File: src/rtl/lfr_pkg.sv
// Shared types and helpers for the line-following controller: FSM state codes,
// motor pin codes, sensor patterns and the steering/duty helper functions.
package lfr_pkg;

    typedef enum logic [2:0] {
        IDLE   = 3'd0,
        FOLLOW = 3'd1,
        TURN_L = 3'd2,
        TURN_R = 3'd3,
        SEARCH = 3'd4,
        NODE   = 3'd5,
        STOP   = 3'd6
    } state_t;

    localparam logic [1:0] MOT_FWD = 2'b10;
    localparam logic [1:0] MOT_REV = 2'b01;
    localparam logic [1:0] MOT_BRK = 2'b00;

    localparam logic [2:0] SNS_NONE   = 3'b000;
    localparam logic [2:0] SNS_CENTRE = 3'b010;
    localparam logic [2:0] SNS_ALL    = 3'b111;

    localparam logic DIR_L = 1'b0;
    localparam logic DIR_R = 1'b1;

    localparam logic [6:0] DUTY_MAX = 7'd100;

    function automatic logic [6:0] clamp_duty(input int unsigned duty);
        if (duty > 32'd100) begin
            clamp_duty = DUTY_MAX;
        end else begin
            clamp_duty = 7'(duty);
        end
    endfunction

    // Steering decision shared by FOLLOW, TURN_L and TURN_R.
    function automatic state_t track_next(input logic [2:0] s);
        case (s)
            3'b010, 3'b101: track_next = FOLLOW;
            3'b100, 3'b110: track_next = TURN_L;
            3'b001, 3'b011: track_next = TURN_R;
            3'b111:         track_next = NODE;
            default:        track_next = SEARCH;
        endcase
    endfunction

endpackage

File: src/rtl/sensor_debounce.sv
// Two-flop synchroniser plus per-bit tick-based debounce: a bit is accepted only after
// the synced value has differed from the accepted value on DEBOUNCE_TICKS consecutive ticks.
module sensor_debounce #(
    parameter int WIDTH          = 3,
    parameter int DEBOUNCE_TICKS = 4
) (
    input  logic             clk,
    input  logic             rst_n,
    input  logic             i_tick,
    input  logic [WIDTH-1:0] i_raw,
    output logic [WIDTH-1:0] o_stable
);
    localparam int CW = (DEBOUNCE_TICKS > 1) ? $clog2(DEBOUNCE_TICKS + 1) : 1;

    logic [WIDTH-1:0] r_meta;
    logic [WIDTH-1:0] r_sync;
    logic [WIDTH-1:0] r_stable;
    logic [CW-1:0]    r_cnt [WIDTH];

    // Synchroniser for the asynchronous sensor inputs.
    always_ff @(posedge clk or negedge rst_n) begin
        if (!rst_n) begin
            r_meta <= '0;
            r_sync <= '0;
        end else begin
            r_meta <= i_raw;
            r_sync <= r_meta;
        end
    end

    // Per-bit agreement counters; any tick that agrees with the accepted value restarts the count.
    always_ff @(posedge clk or negedge rst_n) begin
        if (!rst_n) begin
            r_stable <= '0;
            for (int i = 0; i < WIDTH; i++) begin
                r_cnt[i] <= '0;
            end
        end else if (i_tick) begin
            for (int i = 0; i < WIDTH; i++) begin
                if (r_sync[i] == r_stable[i]) begin
                    r_cnt[i] <= '0;
                end else if (r_cnt[i] == CW'(DEBOUNCE_TICKS - 1)) begin
                    r_stable[i] <= r_sync[i];
                    r_cnt[i]    <= '0;
                end else begin
                    r_cnt[i] <= r_cnt[i] + 1'b1;
                end
            end
        end
    end

    assign o_stable = r_stable;

endmodule

File: src/rtl/line_follow_ctrl.sv
// Line-following decision stage: tick prescaler, debounced sensors, steering FSM,
// junction counter and lost-line flag, with registered motor/duty commands.
module line_follow_ctrl
    import lfr_pkg::*;
#(
    parameter int CLK_HZ         = 50_000_000,
    parameter int TICK_HZ        = 1000,
    parameter int DEBOUNCE_TICKS = 4,
    parameter int LOST_TIMEOUT   = 500,
    parameter int NODE_HOLD      = 200,
    parameter int DUTY_FWD       = 90,
    parameter int DUTY_TURN      = 60
) (
    input  logic       clk_50,
    input  logic       rst_n,
    input  logic       enable,
    input  logic [2:0] sensor,
    output logic       l1,
    output logic       l2,
    output logic       r1,
    output logic       r2,
    output logic [6:0] duty_cycle,
    output logic [7:0] node_count,
    output logic       lost,
    output logic [2:0] state_dbg
);
    localparam int TICK_DIV = CLK_HZ / TICK_HZ;
    localparam int PW       = (TICK_DIV > 1) ? $clog2(TICK_DIV) : 1;
    localparam int LCW      = $clog2(LOST_TIMEOUT + 1);
    localparam int HCW      = $clog2(NODE_HOLD + 1);
    localparam logic [6:0] DUTY_FWD_C  = clamp_duty(DUTY_FWD);
    localparam logic [6:0] DUTY_TURN_C = clamp_duty(DUTY_TURN);

    logic [PW-1:0]  r_presc;
    logic           w_tick;
    logic [2:0]     w_s;
    state_t         r_state;
    state_t         w_state_nxt;
    logic [LCW-1:0] r_lost_cnt;
    logic [HCW-1:0] r_hold_cnt;
    logic [7:0]     r_node_cnt;
    logic           r_lost;
    logic           r_last_dir;
    logic [1:0]     w_mot_l;
    logic [1:0]     w_mot_r;
    logic [6:0]     w_duty;
    logic [1:0]     r_mot_l;
    logic [1:0]     r_mot_r;
    logic [6:0]     r_duty;

    // Decision tick prescaler.
    always_ff @(posedge clk_50 or negedge rst_n) begin
        if (!rst_n) begin
            r_presc <= '0;
        end else if (w_tick) begin
            r_presc <= '0;
        end else begin
            r_presc <= r_presc + 1'b1;
        end
    end

    assign w_tick = (r_presc == PW'(TICK_DIV - 1));

    sensor_debounce #(
        .WIDTH          (3),
        .DEBOUNCE_TICKS (DEBOUNCE_TICKS)
    ) u_debounce (
        .clk      (clk_50),
        .rst_n    (rst_n),
        .i_tick   (w_tick),
        .i_raw    (sensor),
        .o_stable (w_s)
    );

    // Next-state and motor command decode; dropping enable overrides the tick gating.
    always_comb begin
        w_state_nxt = r_state;
        w_mot_l     = MOT_BRK;
        w_mot_r     = MOT_BRK;
        w_duty      = 7'd0;

        if (!enable) begin
            w_state_nxt = IDLE;
        end else if (w_tick) begin
            case (r_state)
                IDLE:                   w_state_nxt = FOLLOW;
                FOLLOW, TURN_L, TURN_R: w_state_nxt = track_next(w_s);
                SEARCH: begin
                    if (w_s != SNS_NONE) begin
                        w_state_nxt = FOLLOW;
                    end else if (r_lost_cnt == LCW'(LOST_TIMEOUT - 1)) begin
                        w_state_nxt = STOP;
                    end else begin
                        w_state_nxt = SEARCH;
                    end
                end
                NODE: begin
                    if (r_hold_cnt == HCW'(NODE_HOLD - 1)) begin
                        w_state_nxt = FOLLOW;
                    end else begin
                        w_state_nxt = NODE;
                    end
                end
                STOP:    w_state_nxt = STOP;
                default: w_state_nxt = IDLE;
            endcase
        end else begin
            w_state_nxt = r_state;
        end

        case (r_state)
            FOLLOW, NODE: begin
                w_mot_l = MOT_FWD;
                w_mot_r = MOT_FWD;
                w_duty  = DUTY_FWD_C;
            end
            TURN_L: begin
                w_mot_l = MOT_BRK;
                w_mot_r = MOT_FWD;
                w_duty  = DUTY_TURN_C;
            end
            TURN_R: begin
                w_mot_l = MOT_FWD;
                w_mot_r = MOT_BRK;
                w_duty  = DUTY_TURN_C;
            end
            SEARCH: begin
                if (r_last_dir == DIR_R) begin
                    w_mot_l = MOT_FWD;
                    w_mot_r = MOT_REV;
                end else begin
                    w_mot_l = MOT_REV;
                    w_mot_r = MOT_FWD;
                end
                w_duty = DUTY_TURN_C;
            end
            default: begin
                w_mot_l = MOT_BRK;
                w_mot_r = MOT_BRK;
                w_duty  = 7'd0;
            end
        endcase
    end

    // State, dwell counters, junction count, lost flag and last turn direction.
    always_ff @(posedge clk_50 or negedge rst_n) begin
        if (!rst_n) begin
            r_state    <= IDLE;
            r_lost_cnt <= '0;
            r_hold_cnt <= '0;
            r_node_cnt <= 8'd0;
            r_lost     <= 1'b0;
            r_last_dir <= DIR_L;
        end else begin
            r_state <= w_state_nxt;

            if (w_state_nxt != r_state) begin
                r_lost_cnt <= '0;
                r_hold_cnt <= '0;
            end else if (w_tick && r_state == SEARCH) begin
                r_lost_cnt <= r_lost_cnt + 1'b1;
            end else if (w_tick && r_state == NODE) begin
                r_hold_cnt <= r_hold_cnt + 1'b1;
            end

            if (w_state_nxt == NODE && r_state != NODE && r_node_cnt != 8'd255) begin
                r_node_cnt <= r_node_cnt + 8'd1;
            end

            if (r_state == IDLE) begin
                r_lost <= 1'b0;
            end else if (r_state == SEARCH && w_state_nxt == STOP) begin
                r_lost <= 1'b1;
            end

            if (w_state_nxt == TURN_L) begin
                r_last_dir <= DIR_L;
            end else if (w_state_nxt == TURN_R) begin
                r_last_dir <= DIR_R;
            end
        end
    end

    // Motor and duty commands follow the state by one clock.
    always_ff @(posedge clk_50 or negedge rst_n) begin
        if (!rst_n) begin
            r_mot_l <= MOT_BRK;
            r_mot_r <= MOT_BRK;
            r_duty  <= 7'd0;
        end else begin
            r_mot_l <= w_mot_l;
            r_mot_r <= w_mot_r;
            r_duty  <= w_duty;
        end
    end

    assign {l1, l2}   = r_mot_l;
    assign {r1, r2}   = r_mot_r;
    assign duty_cycle = r_duty;
    assign node_count = r_node_cnt;
    assign lost       = r_lost;
    assign state_dbg  = r_state;

endmodule

File: config.mk
export PLATFORM = ihp-sg13g2
export DESIGN_NAME = line_follow_ctrl
export DESIGN_NICKNAME = d
export VERILOG_FILES = /design/src/rtl/lfr_pkg.sv /design/src/rtl/sensor_debounce.sv /design/src/rtl/line_follow_ctrl.sv
export SDC_FILE = /design/constraint.sdc
export NUM_CORES = 1
export LEC_CHECK = 0
export BUFFER_PORTS_ARGS = -buffer_cell sg13g2_buf_2
export CAP_MARGIN = 20
export CORE_MARGIN = 17
export CORE_UTILIZATION = 30
export DETAILED_ROUTE_END_ITERATION = 10
export HOLD_SLACK_MARGIN = 0.03
export PLACE_DENSITY_LB_ADDON = 0.3
export SLEW_MARGIN = 20
export SYNTH_ARGS = -nofsm -noshare
export SYNTH_HDL_FRONTEND = slang
export SYNTH_SLANG_ARGS = --single-unit
File: constraint.sdc
create_clock -name clk_50 -period 1.7 [get_ports clk_50]
set_clock_uncertainty 0.2 [all_clocks]
set_input_delay 0.34 -clock clk_50 [delete_from_list [all_inputs] [get_ports clk_50]]
set_output_delay 0.34 -clock clk_50 [all_outputs]
set_load 0.005 [all_outputs]
==> summary.txt, run 1 <==
Power and ir drop
  – Logic gate share of total power: 1.1%
  – Sw Share: ~14%
  – Clk pwr share: 46.7%
  – Total power per unit cell area: 551 nW/um2
  – Sequential Power Share: 52.3%
  – Leakage: 819 nW
  – Int Power: 3.69 mW
  – VDD IR-drop max: between 7 and 8 mV
  – P_sw: 0.621 mW

Critical path
  – R2r startpoint: r_presc[3]
  – CP Class: flop to flop
  – Element type at the critical path start: flop
  – Worst r2r path cells: 9
  – CP endpoint kind: flop
  – Crit. Startpoint: r_presc[3]
  – Highest net fanout along the worst path: 8
  – Arr. time, crit path: 1.56 ns
  – Worst endpoint required time: 1.67 ns

Die
  – Chip height: roughly 180 um
  – Initial core utilization: 31.1%
  – Well Taps: 0
  – I/O Pins: 29
  – Die Area: 32000 um2
  – Core outline area: 20200 um2
  – Width of the chip: 179 um
  – Rows: 37

Global routing
  – Initial antenna violation count: 0
  – Vias in the first global route: 2957
  – GR Util All Layers: 4.79%
  – GRT Residual Overflow: 0
  – First-pass GRT wire length: 17700 um
  – Pin count of the biggest net entering global routing: 17

Job
  – Max_cap viols: 0

Final layout
  – Layout area overhead: 24.4%
  – Fin nets: 452
  – Final core utilization: 38.7%
  – Layout cell share with drive strength beyond 1: 16.3%
  – Fill cell total of the finished layout: 1279
  – # diodes: 0

Clocking
  – TritonCTS buffer count: 17
  – H-tree Lvls: 4
  – Clock Latency Late Sink: slightly below 0.3 ns
  – CTS tree: built
  – Bufs on Longest Clock Path: 2
  – Sinks on Clock Net: 71
  – CTS root buf: buf_8
  – Clock transition at path regs: 0.03 ns

Drt
  – Final wirelength: roughly 11000 um
  – WL/cell: 23.5 um
  – Initial DRC count: ~70
  – Vias after detailed routing: 2717
  – Vias per cell: 6.00
  – Final ANT Viol Nets: 0
  – Drt drc: 0
  – Drt pass-1 iters: 4

Logic synthesis
  – Cells after Synth: 356
  – Most common cell in the netlist: dfrbpq_1
  – Yosys top cell area share: a little under three fifths
  – Yosys warnings: 1
  – Seq/Total Area, Yosys: 55.3%
  – Synthesized area: 6290 um2
  – Syn Nets: 362
  – Top cells by area, synth: dfrbpq_1, xnor2_1, xor2_1
  – Post-synth cell types: 29
  – #FFs+latches synth: 71
  – Synth Area per Inst: approximately 18 um2
  – Commonest cells post-synth: dfrbpq_1, nand2_1, nor2_1, nor3_1, xnor2_1
  – Top_reg_cell synth: dfrbpq_1
  – Largest area contributor in the netlist: dfrbpq_1

STA
  – RSZ-0062 raised after global routing: true
  – Tmin final: 1.59 ns
  – Slew HR: about nine tenths
  – Setup violators final: 0
  – Post-route setup slack: 0.114 ns
  – Final Max Tran Viols: 0
  – Period Utilization, post-route: 93.3%
  – Max-fanout violation count: 1
  – Slew of the pin with the lowest slew margin: 0.252 ns
  – Final Hold Vio Count: 0
  – Achievable Freq: 0.630 GHz

Placed design
  – Placement Setup Slack: -0.0128 ns
  – PortBufs: 27
  – RD Place Congestion: between 0.4 and 0.5
  – Hpwl dp: between 7000 and 8000 um

Outcome
  – Status: finished with violations
  – Failing checks: fanout limit

Hold path
  – Hold path depth: 1
  – Startpoint of the worst hold path: u_debounce.r_cnt[2]
  – HP Class: flop to flop
## path summary, 6_finish.rpt
check	end	slack [ns]
max	r_hold_cnt[0]	0.11
min reg2reg	u_debounce.r_cnt[2]	0.07
max in group asynchronous	r_hold_cnt[1]	0.79
max reg2reg	r_hold_cnt[0]	0.11
min in group asynchronous	u_debounce.r_meta[0]	0.16
min	u_debounce.r_cnt[2]	0.07
## sequential cells by signal, indices dropped and copies added, names as in the netlist
register and flops:
r_presc 16, r_lost_cnt 9, u_debounce.r_cnt 9, node_count 8, r_hold_cnt 8, duty_cycle 3, state_dbg 3, u_debounce.o_stable 3
u_debounce.r_meta 3, u_debounce.r_sync 3, r_mot_l 2, r_mot_r 2, lost 1, r_last_dir 1
## cells by family after synthesis
kind of cell,after synthesis,share of synthesized area (%)
AND/OR/NAND/NOR,164,23.5
flip-flops,71,55.3
XOR/XNOR,42,9.69
buffers and inverters,38,4.58
AO/OA/AOI/OAI,36,5.70
multiplexers,4,1.15
other,1,0.115
## cell usage in the layout (no fill, tap or decap), drive strengths merged, types with 16 or more instances in the layout
master  instances
buf           104
dfrbpq         71
inv            25
nand2          29
nand3          16
nor2           24
nor3           24
nor4           22
xnor2          23
xor2           19
## critical path, stage by stage (launching register included)
cell      delay [ns]
dfrbpq_1        0.19
and4_1          0.18
nand4_1         0.10
buf_2           0.11
nor2_1          0.12
buf_2           0.15
and3_1          0.12
a21o_1          0.14
buf_8           0.12
nor4_1          0.04
## stage by stage
step	hold slack (ns)	instance area, um2	instances	total power, mW	TNS [ns]
CTS	0.0769	7700	448	4.35	-0.00265
floorplan	-0.0164	6290	356	2.28	0
global route	0.0877	7830	453	4.42	-0.229
finish	0.0745	7830	453	4.31	0
detailed placement	-0.0158	6790	416	2.31	-0.0164
global placement	-0.0148	6790	416	2.31	-0.000692
## layout make-up
| type | count | area, um2 | share of cell area (%) |
|---|---|---|---|
| Sequential cell | 71 | 3480 | 44.5 |
| Clock inverter | 9 | 49.0 | 0.626 |
| Tie cell | 1 | 7.26 | 0.0927 |
| Inverter | 16 | 88.9 | 1.14 |
| Multi-Input combinational cell | 246 | 2590 | 33.0 |
| Timing Repair Buffer | 93 | 865 | 11.1 |
| Clock buffer | 17 | 749 | 9.57 |
## routing by layer
| metal | share of wire [%] | wire (um) | track usage, % | vias up |
|---|---|---|---|---|
| Metal5 | 0 | 0 | 0 | - |
| Metal4 | 0.88 | 94 | 0 | 0 |
| Metal2 | 53 | 5650 | 11.4 | 1220 |
| Metal3 | 46 | 4910 | 8.10 | 29 |
| Metal1 | - | - | - | 1468 |
## repair_timing
| action | in CTS | in global routing |
|---|---|---|
| setup buffers | 0 | 5 |
| setup endpoints to repair | 4 | 29 |
| resized for setup | 3 | 15 |
| endpoints found under the hold margin | 6 | 0 |
| hold buffers | 6 | 0 |
| pin swaps | 1 | 4 |
## power by group through the flow
| stage | registers [mW] | clock network [mW] | logic [mW] |
|---|---|---|---|
| 4_1_cts | 2.25 | 2.05 | 0.0464 |
| 3_5_place_dp | 2.27 | 0 | 0.0381 |
| 5_1_grt | 2.25 | 2.12 | 0.0506 |
| 2_1_floorplan | 2.27 | 0 | 0.00479 |
| 6_report | 2.25 | 2.01 | 0.0459 |
| 3_3_place_gp | 2.27 | 0 | 0.0376 |
(Power assumes the default switching activity.)
==> run 2: changes to the inputs <==
--- a/config.mk
+++ b/config.mk
@@ -11,6 +11,7 @@
 export CORE_UTILIZATION = 30
 export DETAILED_ROUTE_END_ITERATION = 10
 export HOLD_SLACK_MARGIN = 0.03
+export MAX_ROUTING_LAYER = Metal4
 export PLACE_DENSITY_LB_ADDON = 0.3
 export SLEW_MARGIN = 20
 export SYNTH_ARGS = -nofsm -noshare
==> run 2 against run 1 <==
The run still ends with fanout limit unresolved. Setup slack better by 0.0025 ns. Total power about the same. Clock power about the same. Sequential share of layout area unchanged. Sequential cell count unchanged. Critical path depth unchanged. Cell area unchanged. Cell count unchanged. Via count up 0.81%. Routed wire length about the same. Register-to-register slack about the same. Critical endpoint is now u_debounce.r_cnt[4]. Largest cell class unchanged. Highest routed layer unchanged.
==> summary.txt, run 2 (synthesis results as in run 1) <==
Die
  – Die Area: 32000 um2 (unchanged)
  – I/O Pins: 29 (unchanged)
  – Well Taps: 0 (unchanged)
  – Initial core utilization: 31.1% (unchanged)
  – Core outline area: 20200 um2 (unchanged)
  – Width of the chip: 179 um (unchanged)
  – Rows: 37 (unchanged)
  – Chip height: 179 um (unchanged)

Placed design
  – Placement Setup Slack: -0.0128 ns (unchanged)
  – Hpwl dp: 7790 um (unchanged)
  – Area of placed instances: 6790 um2 (unchanged)
  – PortBufs: 27 (unchanged)
  – RD Place Congestion: 0.595 (+24%)

STA
  – Max-fanout violation count: 1 (unchanged)
  – Slew HR: 89.8% (-0.13 points)
  – Tmin final: 1.58 ns (-0.00248 ns)
  – Final Hold Vio Count: 0 (unchanged)
  – Period Utilization, post-route: 93.2% (-0.15 points)
  – Achievable Freq: 0.631 GHz (+0.16%)
  – Final Max Tran Viols: 0 (unchanged)
  – Slew of the pin with the lowest slew margin: 0.255 ns (+0.00330 ns)
  – Hold_ws: 0.0745 ns (+0.0000252 ns)
  – Setup violators final: 0 (unchanged)
  – Post-route setup slack: 0.116 ns (+0.00248 ns)
  – RSZ-0062 raised after global routing: true

Clocking
  – Bufs on Longest Clock Path: 2 (unchanged)
  – TritonCTS buffer count: 17 (unchanged)
  – Sinks on Clock Net: 71 (unchanged)
  – Clock Latency Late Sink: 0.29 ns (about the same)
  – CTS root buf: buf_8
  – Clock transition at path regs: 0.03 ns (about the same)
  – CTS tree: built
  – H-tree Lvls: 4 (unchanged)

Final layout
  – Layout area overhead: 24.4% (unchanged)
  – Fill cell total of the finished layout: 1279 (unchanged)
  – Largest Register: r_presc
  – Regs by FF count: r_presc x16, r_lost_cnt x9, u_debounce.r_cnt x9
  – # diodes: 0 (unchanged)
  – Final core utilization: 38.7% (unchanged)
  – Fin nets: 452 (unchanged)
  – Final Cell Area: 7830 um2 (unchanged)
  – Number of flip-flops in the largest register: 16 (unchanged)
  – Most frequent cells in the layout: dfrbpq_1, buf_1, buf_2, nand2_1
  – Layout cell share with drive strength beyond 1: 16.3% (unchanged)
  – Most common cell after layout, fill and taps aside: dfrbpq_1

Drt
  – Vias after detailed routing: 2739 (+0.81%)
  – Initial DRC count: 78 (+9.9%)
  – Routed wl Metal3: 4930 um (+0.41%)
  – Highest routed metal layer: Metal4
  – Final ANT Viol Nets: 0 (unchanged)
  – Metal2 WL: 5600 um (-0.96%)
  – WL/cell: 23.5 um (about the same)
  – Vias per cell: 6.05 (+0.81%)
  – Drt pass-1 iters: 4 (unchanged)
  – Final wirelength: 10600 um (about the same)
  – Drt drc: 0 (unchanged)
  – Routed wl Metal4: 119 um (+27%)

Global routing
  – GR Util All Layers: 6.63% (+1.8 points)
  – Vias in the first global route: 2972 (+0.51%)
  – Initial antenna violation count: 0 (unchanged)
  – First-pass GRT wire length: 17700 um (about the same)
  – GRT Residual Overflow: 0 (unchanged)
  – Pin count of the biggest net entering global routing: 17 (unchanged)

Critical path
  – Slowest CP cell: dfrbpq_1
  – CP Capture Point: u_debounce.r_cnt[4]
  – R2r startpoint: r_presc[3]
  – Worst endpoint required time: 1.68 ns (about the same)
  – Reg-to-reg slack, setup: 0.12 ns (about the same)
  – Top cell by count, worst path: buf_1
  – Highest net fanout along the worst path: 7 (-1)
  – Element type at the critical path start: flop
  – CP Cell Sequence: and4_1 -> nand4_1 -> buf_2 -> or2_2 -> buf_1 -> buf_1 -> o21ai_1 -> a22oi_1 -> inv_1
  – Crit. Startpoint: r_presc[3]
  – CP Class: flop to flop
  – R2r endpoint: u_debounce.r_cnt[4]
  – Worst r2r path cells: 9 (unchanged)
  – Arr. time, crit path: 1.56 ns (about the same)
  – Largest stage delay on the critical path: 0.19 ns (about the same)
  – CP endpoint kind: flop

Hold path
  – HP Class: flop to flop
  – Hold path depth: 1 (unchanged)

Power and ir drop
  – Leakage: 819 nW (unchanged)
  – Total power per unit cell area: 550 nW/um2 (about the same)
  – Power Total: 4.31 mW (about the same)
  – VDD IR-drop max: 7.04 mV (about the same)

Job
  – Max_cap viols: 0 (unchanged)

Outcome
  – Status: finished with violations
  – Failing checks: fanout limit
run 2: cell counts in the layout (fill, tap and decap cells not counted):
No cell type changed its count.
run 2: power breakdown:
group | switching, mW | internal, mW
Sequential | 0.00250 | 2.25
Clock | 0.588 | 1.42
Combinational | 0.0288 | 0.0168
run 2: final cells by class:
type                       instances  area [um2]  area share [%]
sequential                        71        3480            44.5
multi-input combinational        246        2590            33.0
timing repair buffer              93         865            11.1
clock buffer                      17         749            9.57
inverter                          16        88.9            1.14
clock inverter                     9        49.0           0.626
tie                                1        7.26          0.0927
run 2: worst min path at each step:
stage / startpoint / to / slack [ns]
after floorplan: u_debounce.r_meta[0] / u_debounce.r_sync[0] / -0.02
after global placement: u_debounce.r_meta[0] / u_debounce.r_sync[0] / -0.01
after detailed placement: u_debounce.r_meta[0] / u_debounce.r_sync[0] / -0.02
after CTS: u_debounce.r_cnt[2] / u_debounce.r_cnt[2] / 0.08
after global routing: u_debounce.r_cnt[8] / u_debounce.r_cnt[8] / 0.09
final: u_debounce.r_cnt[2] / u_debounce.r_cnt[2] / 0.07
run 2: critical path, delay by kind of cell (launching register included):
family	cells	cell delay, ns
AOI/OAI and AO/OA	2	0.20
buffers and inverters	4	0.44
DFF	1	0.19
and+or+nand+nor	3	0.45
run 2: metal layers:
metal	vias up	GRT usage (%)
Metal2	1235	11.4
Metal4	0	0
Metal3	33	8.11
Metal1	1471	-
Metal5	-	-
run 2: through the flow:
| step | TNS, ns | std cells |
|---|---|---|
| 6_report | 0 | 453 |
| 5_1_grt | -0.223 | 453 |
| 4_1_cts | -0.00265 | 448 |
| 3_5_place_dp | -0.0164 | 416 |
| 3_3_place_gp | -0.000692 | 416 |
| 2_1_floorplan | 0 | 356 |
run 2: what timing repair did:
| item | CTS | global route |
|---|---|---|
| endpoints found under the hold margin | 6 | 0 |
| hold buffers | 6 | 0 |
| setup buffers | 0 | 5 |
| setup endpoints to repair | 4 | 29 |
| pin swaps | 1 | 4 |
| gates resized for setup | 3 | 15 |
==> run 3: changes to the inputs <==
==> constraint.sdc (replaced) <==
create_clock -name clk_50 -period 1.55 [get_ports clk_50]
set_clock_uncertainty 0.2 [all_clocks]
set_input_delay 0.31 -clock clk_50 [delete_from_list [all_inputs] [get_ports clk_50]]
set_output_delay 0.31 -clock clk_50 [all_outputs]
set_load 0.005 [all_outputs]
==> run 3 against run 2 <==
The flow finishes with violations (fanout limit, setup timing). Core utilization rose by 2.1 points. Via count rose by 1.9%. Routed wire length rose by 3.3%. Cell area rose by 5.5%. Largest power group unchanged. Clock power rose by 12%. Critical path depth fell by 1. Fmax rose by 0.13%.
==> summary.txt, run 3 (synthesis results as in run 1) <==
Final layout
  – Most frequent cells in the layout: dfrbpq_1, buf_1, buf_2, nand2_1, inv_1
  – Reg area: 3480 um2 (unchanged)
  – Multi-input logic area: 2710 um2 (+4.6%)
  – Regs by FF count: r_presc x16, r_lost_cnt x9, u_debounce.r_cnt x9
  – Fill cell total of the finished layout: 1239 (-3.1%)
  – Fin nets: 476 (+5.3%)
  – Final Non-Filler Cells: 483 (+6.6%)
  – Final Cell Area: 8260 um2 (+5.5%)
  – # diodes: 0 (unchanged)
  – Layout cell share with drive strength beyond 1: 20.5% (+4.2 points)
  – Number of flip-flops in the largest register: 16 (unchanged)
  – Layout area overhead: 31.2%
  – Largest Register: r_presc
  – Most common cell after layout, fill and taps aside: dfrbpq_1

Hold path
  – HP Class: flop to flop

Global routing
  – GRT Residual Overflow: 0 (unchanged)
  – GR Util All Layers: 6.92% (+0.28 points)
  – Vias in the first global route: 2963 (-0.30%)
  – Initial antenna violation count: 0 (unchanged)
  – Pin count of the biggest net entering global routing: 17 (unchanged)
  – First-pass GRT wire length: 18100 um (+2.4%)

Power and ir drop
  – Leakage: 800 nW (-2.3%)
  – Total power per unit cell area: 580 nW/um2 (+5.4%)
  – VDD IR-drop max: 9.64 mV (+37%)
  – Power Total: 4.79 mW (+11%)

Critical path
  – Sum of buffers and inverters on the critical path: 2 (-2)
  – Slowest CP cell: dfrbpq_1
  – CP Class: flop to flop
  – CP top delay family: simple AND/OR/NAND/NOR gates
  – Element type at the critical path start: flop
  – CP Cell Sequence: and4_1 -> nand4_1 -> buf_4 -> or2_2 -> buf_4 -> nor3_1 -> xnor2_1 -> nor4_1
  – Reg-to-reg slack, setup: -0.03 ns (-0.15 ns)
  – Largest stage delay on the critical path: 0.18 ns (about the same)
  – CP endpoint kind: flop
  – Highest net fanout along the worst path: 8 (+1)
  – Worst endpoint required time: 1.51 ns (-0.17 ns)
  – Top cell by count, worst path: buf_4
  – Arr. time, crit path: 1.54 ns (-0.02 ns)

Drt
  – WL/cell: 22.8 um (-3.1%)
  – Metal2 WL: 6050 um (+8.1%)
  – Routed wl Metal3: 4780 um (-3.0%)
  – Highest routed metal layer: Metal4
  – Routed wl Metal4: 170 um (+43%)
  – Drt pass-1 iters: 4 (unchanged)
  – Vias after detailed routing: 2790 (+1.9%)
  – Drt drc: 0 (unchanged)
  – Final wirelength: 11000 um (+3.3%)
  – Initial DRC count: 101 (+29%)
  – Vias per cell: 5.78 (-4.5%)
  – Final ANT Viol Nets: 0 (unchanged)

Die
  – Width of the chip: 179 um (unchanged)
  – Core outline area: 20200 um2 (unchanged)
  – Chip height: 179 um (unchanged)
  – Well Taps: 0 (unchanged)
  – I/O Pins: 29 (unchanged)
  – Initial core utilization: 31.1% (unchanged)
  – Die Area: 32000 um2 (unchanged)
  – Rows: 37 (unchanged)

Clocking
  – CTS root buf: buf_8
  – CTS tree: built
  – H-tree Lvls: 4 (unchanged)
  – Clock transition at path regs: 0.03 ns (about the same)
  – Bufs on Longest Clock Path: 2 (unchanged)
  – Sinks on Clock Net: 71 (unchanged)
  – Clock Latency Late Sink: 0.30 ns (about the same)
  – TritonCTS buffer count: 17 (unchanged)

Job
  – Max_cap viols: 0 (unchanged)

STA
  – Period Utilization, post-route: 102% (+8.9 points)
  – Setup tns final: -0.186 ns (-0.186 ns)
  – Slew HR: 91.2% (+1.4 points)
  – Final Hold Vio Count: 0 (unchanged)
  – Tmin final: 1.58 ns (-0.00206 ns)
  – Slew of the pin with the lowest slew margin: 0.221 ns (-0.0339 ns)
  – Achievable Freq: 0.632 GHz (+0.13%)
  – Final Max Tran Viols: 0 (unchanged)
  – Post-route setup slack: -0.0319 ns (-0.148 ns)
  – Setup violators final: 12 (+12)
  – Max-fanout violation count: 1 (unchanged)
  – RSZ-0062 raised after global routing: true

Placed design
  – Area of placed instances: 7010 um2 (+3.1%)
  – RD Place Congestion: 0.576 (-3.1%)
  – Hpwl dp: 8130 um (+4.4%)
  – PortBufs: 27 (unchanged)
  – Placement Setup Slack: -0.130 ns (-0.117 ns)
  – DP Cell Count: 437 (+5.0%)

Outcome
  – Status: finished with violations
  – Failing checks: fanout limit, setup timing
==> run 3: changes by cell type in the layout (fill, tap and decap cells not counted), moves of 3 or more <==
cell	change
nor4_1	-5
nor2_1	-5
nor3_1	-6
buf_8	+5
nor3_2	+6
buf_1	+21
nor2_2	+5
nor4_2	+5
buf_2	+3
==> run 3: final cells by class <==
type,count,share of cell area [%]
clock buffers,23,9.60
repair buffers,117,13.7
inverters,16,1.05
tie cells,1,0.0879
flip-flops and latches,71,42.2
clock inverters,9,0.593
multi-input cells,246,32.8
==> run 3: final timing paths <==
check	start	depth (start not counted)	to
max in group asynchronous	rst_n	3	r_mot_l[1]
hold / removal	u_debounce.r_cnt[2]	1	u_debounce.r_cnt[2]
min in group asynchronous	rst_n	2	state_dbg[1]
setup / recovery	r_presc[3]	8	r_hold_cnt[6]
setup reg to reg	r_presc[3]	8	r_hold_cnt[6]
hold reg to reg	u_debounce.r_cnt[2]	1	u_debounce.r_cnt[2]
==> run 3: layer usage <==
layer | up-vias | global-route usage [%]
Metal1 | 1521 | -
Metal2 | 1236 | 12.8
Metal3 | 33 | 7.72
Metal4 | 0 | 0
Metal5 | - | -
==> run 3: power breakdown <==
part	switching, mW	internal (mW)
registers	0.00268	2.47
clock network	0.659	1.60
logic	0.0319	0.0208
total	0.693	4.09
==> run 3: repair_timing <==
action	4_1_cts	5_1_grt
setup endpoints to repair	34	42
hold buffers	6	0
hold endpoints to repair	6	0
pin swaps	7	11
gates resized for setup	14	24
setup buffers	4	4
==> run 3: worst register-to-register path, stage delays in order (launching register included) <==
cell and delay [ns]:
dfrbpq_1 0.18, and4_1 0.17, nand4_1 0.13, buf_4 0.12, or2_2 0.17, buf_4 0.12
nor3_1 0.14, xnor2_1 0.09, nor4_1 0.11
==> run 3: per-stage QoR <==
stage                     hold WS (ns)  utilization (%)
final                           0.0710             40.9
after global routing            0.0841             40.9
after CTS                       0.0754             39.9
after detailed placement       -0.0147             34.7
after global placement         -0.0149             34.7
after floorplan                -0.0164                -
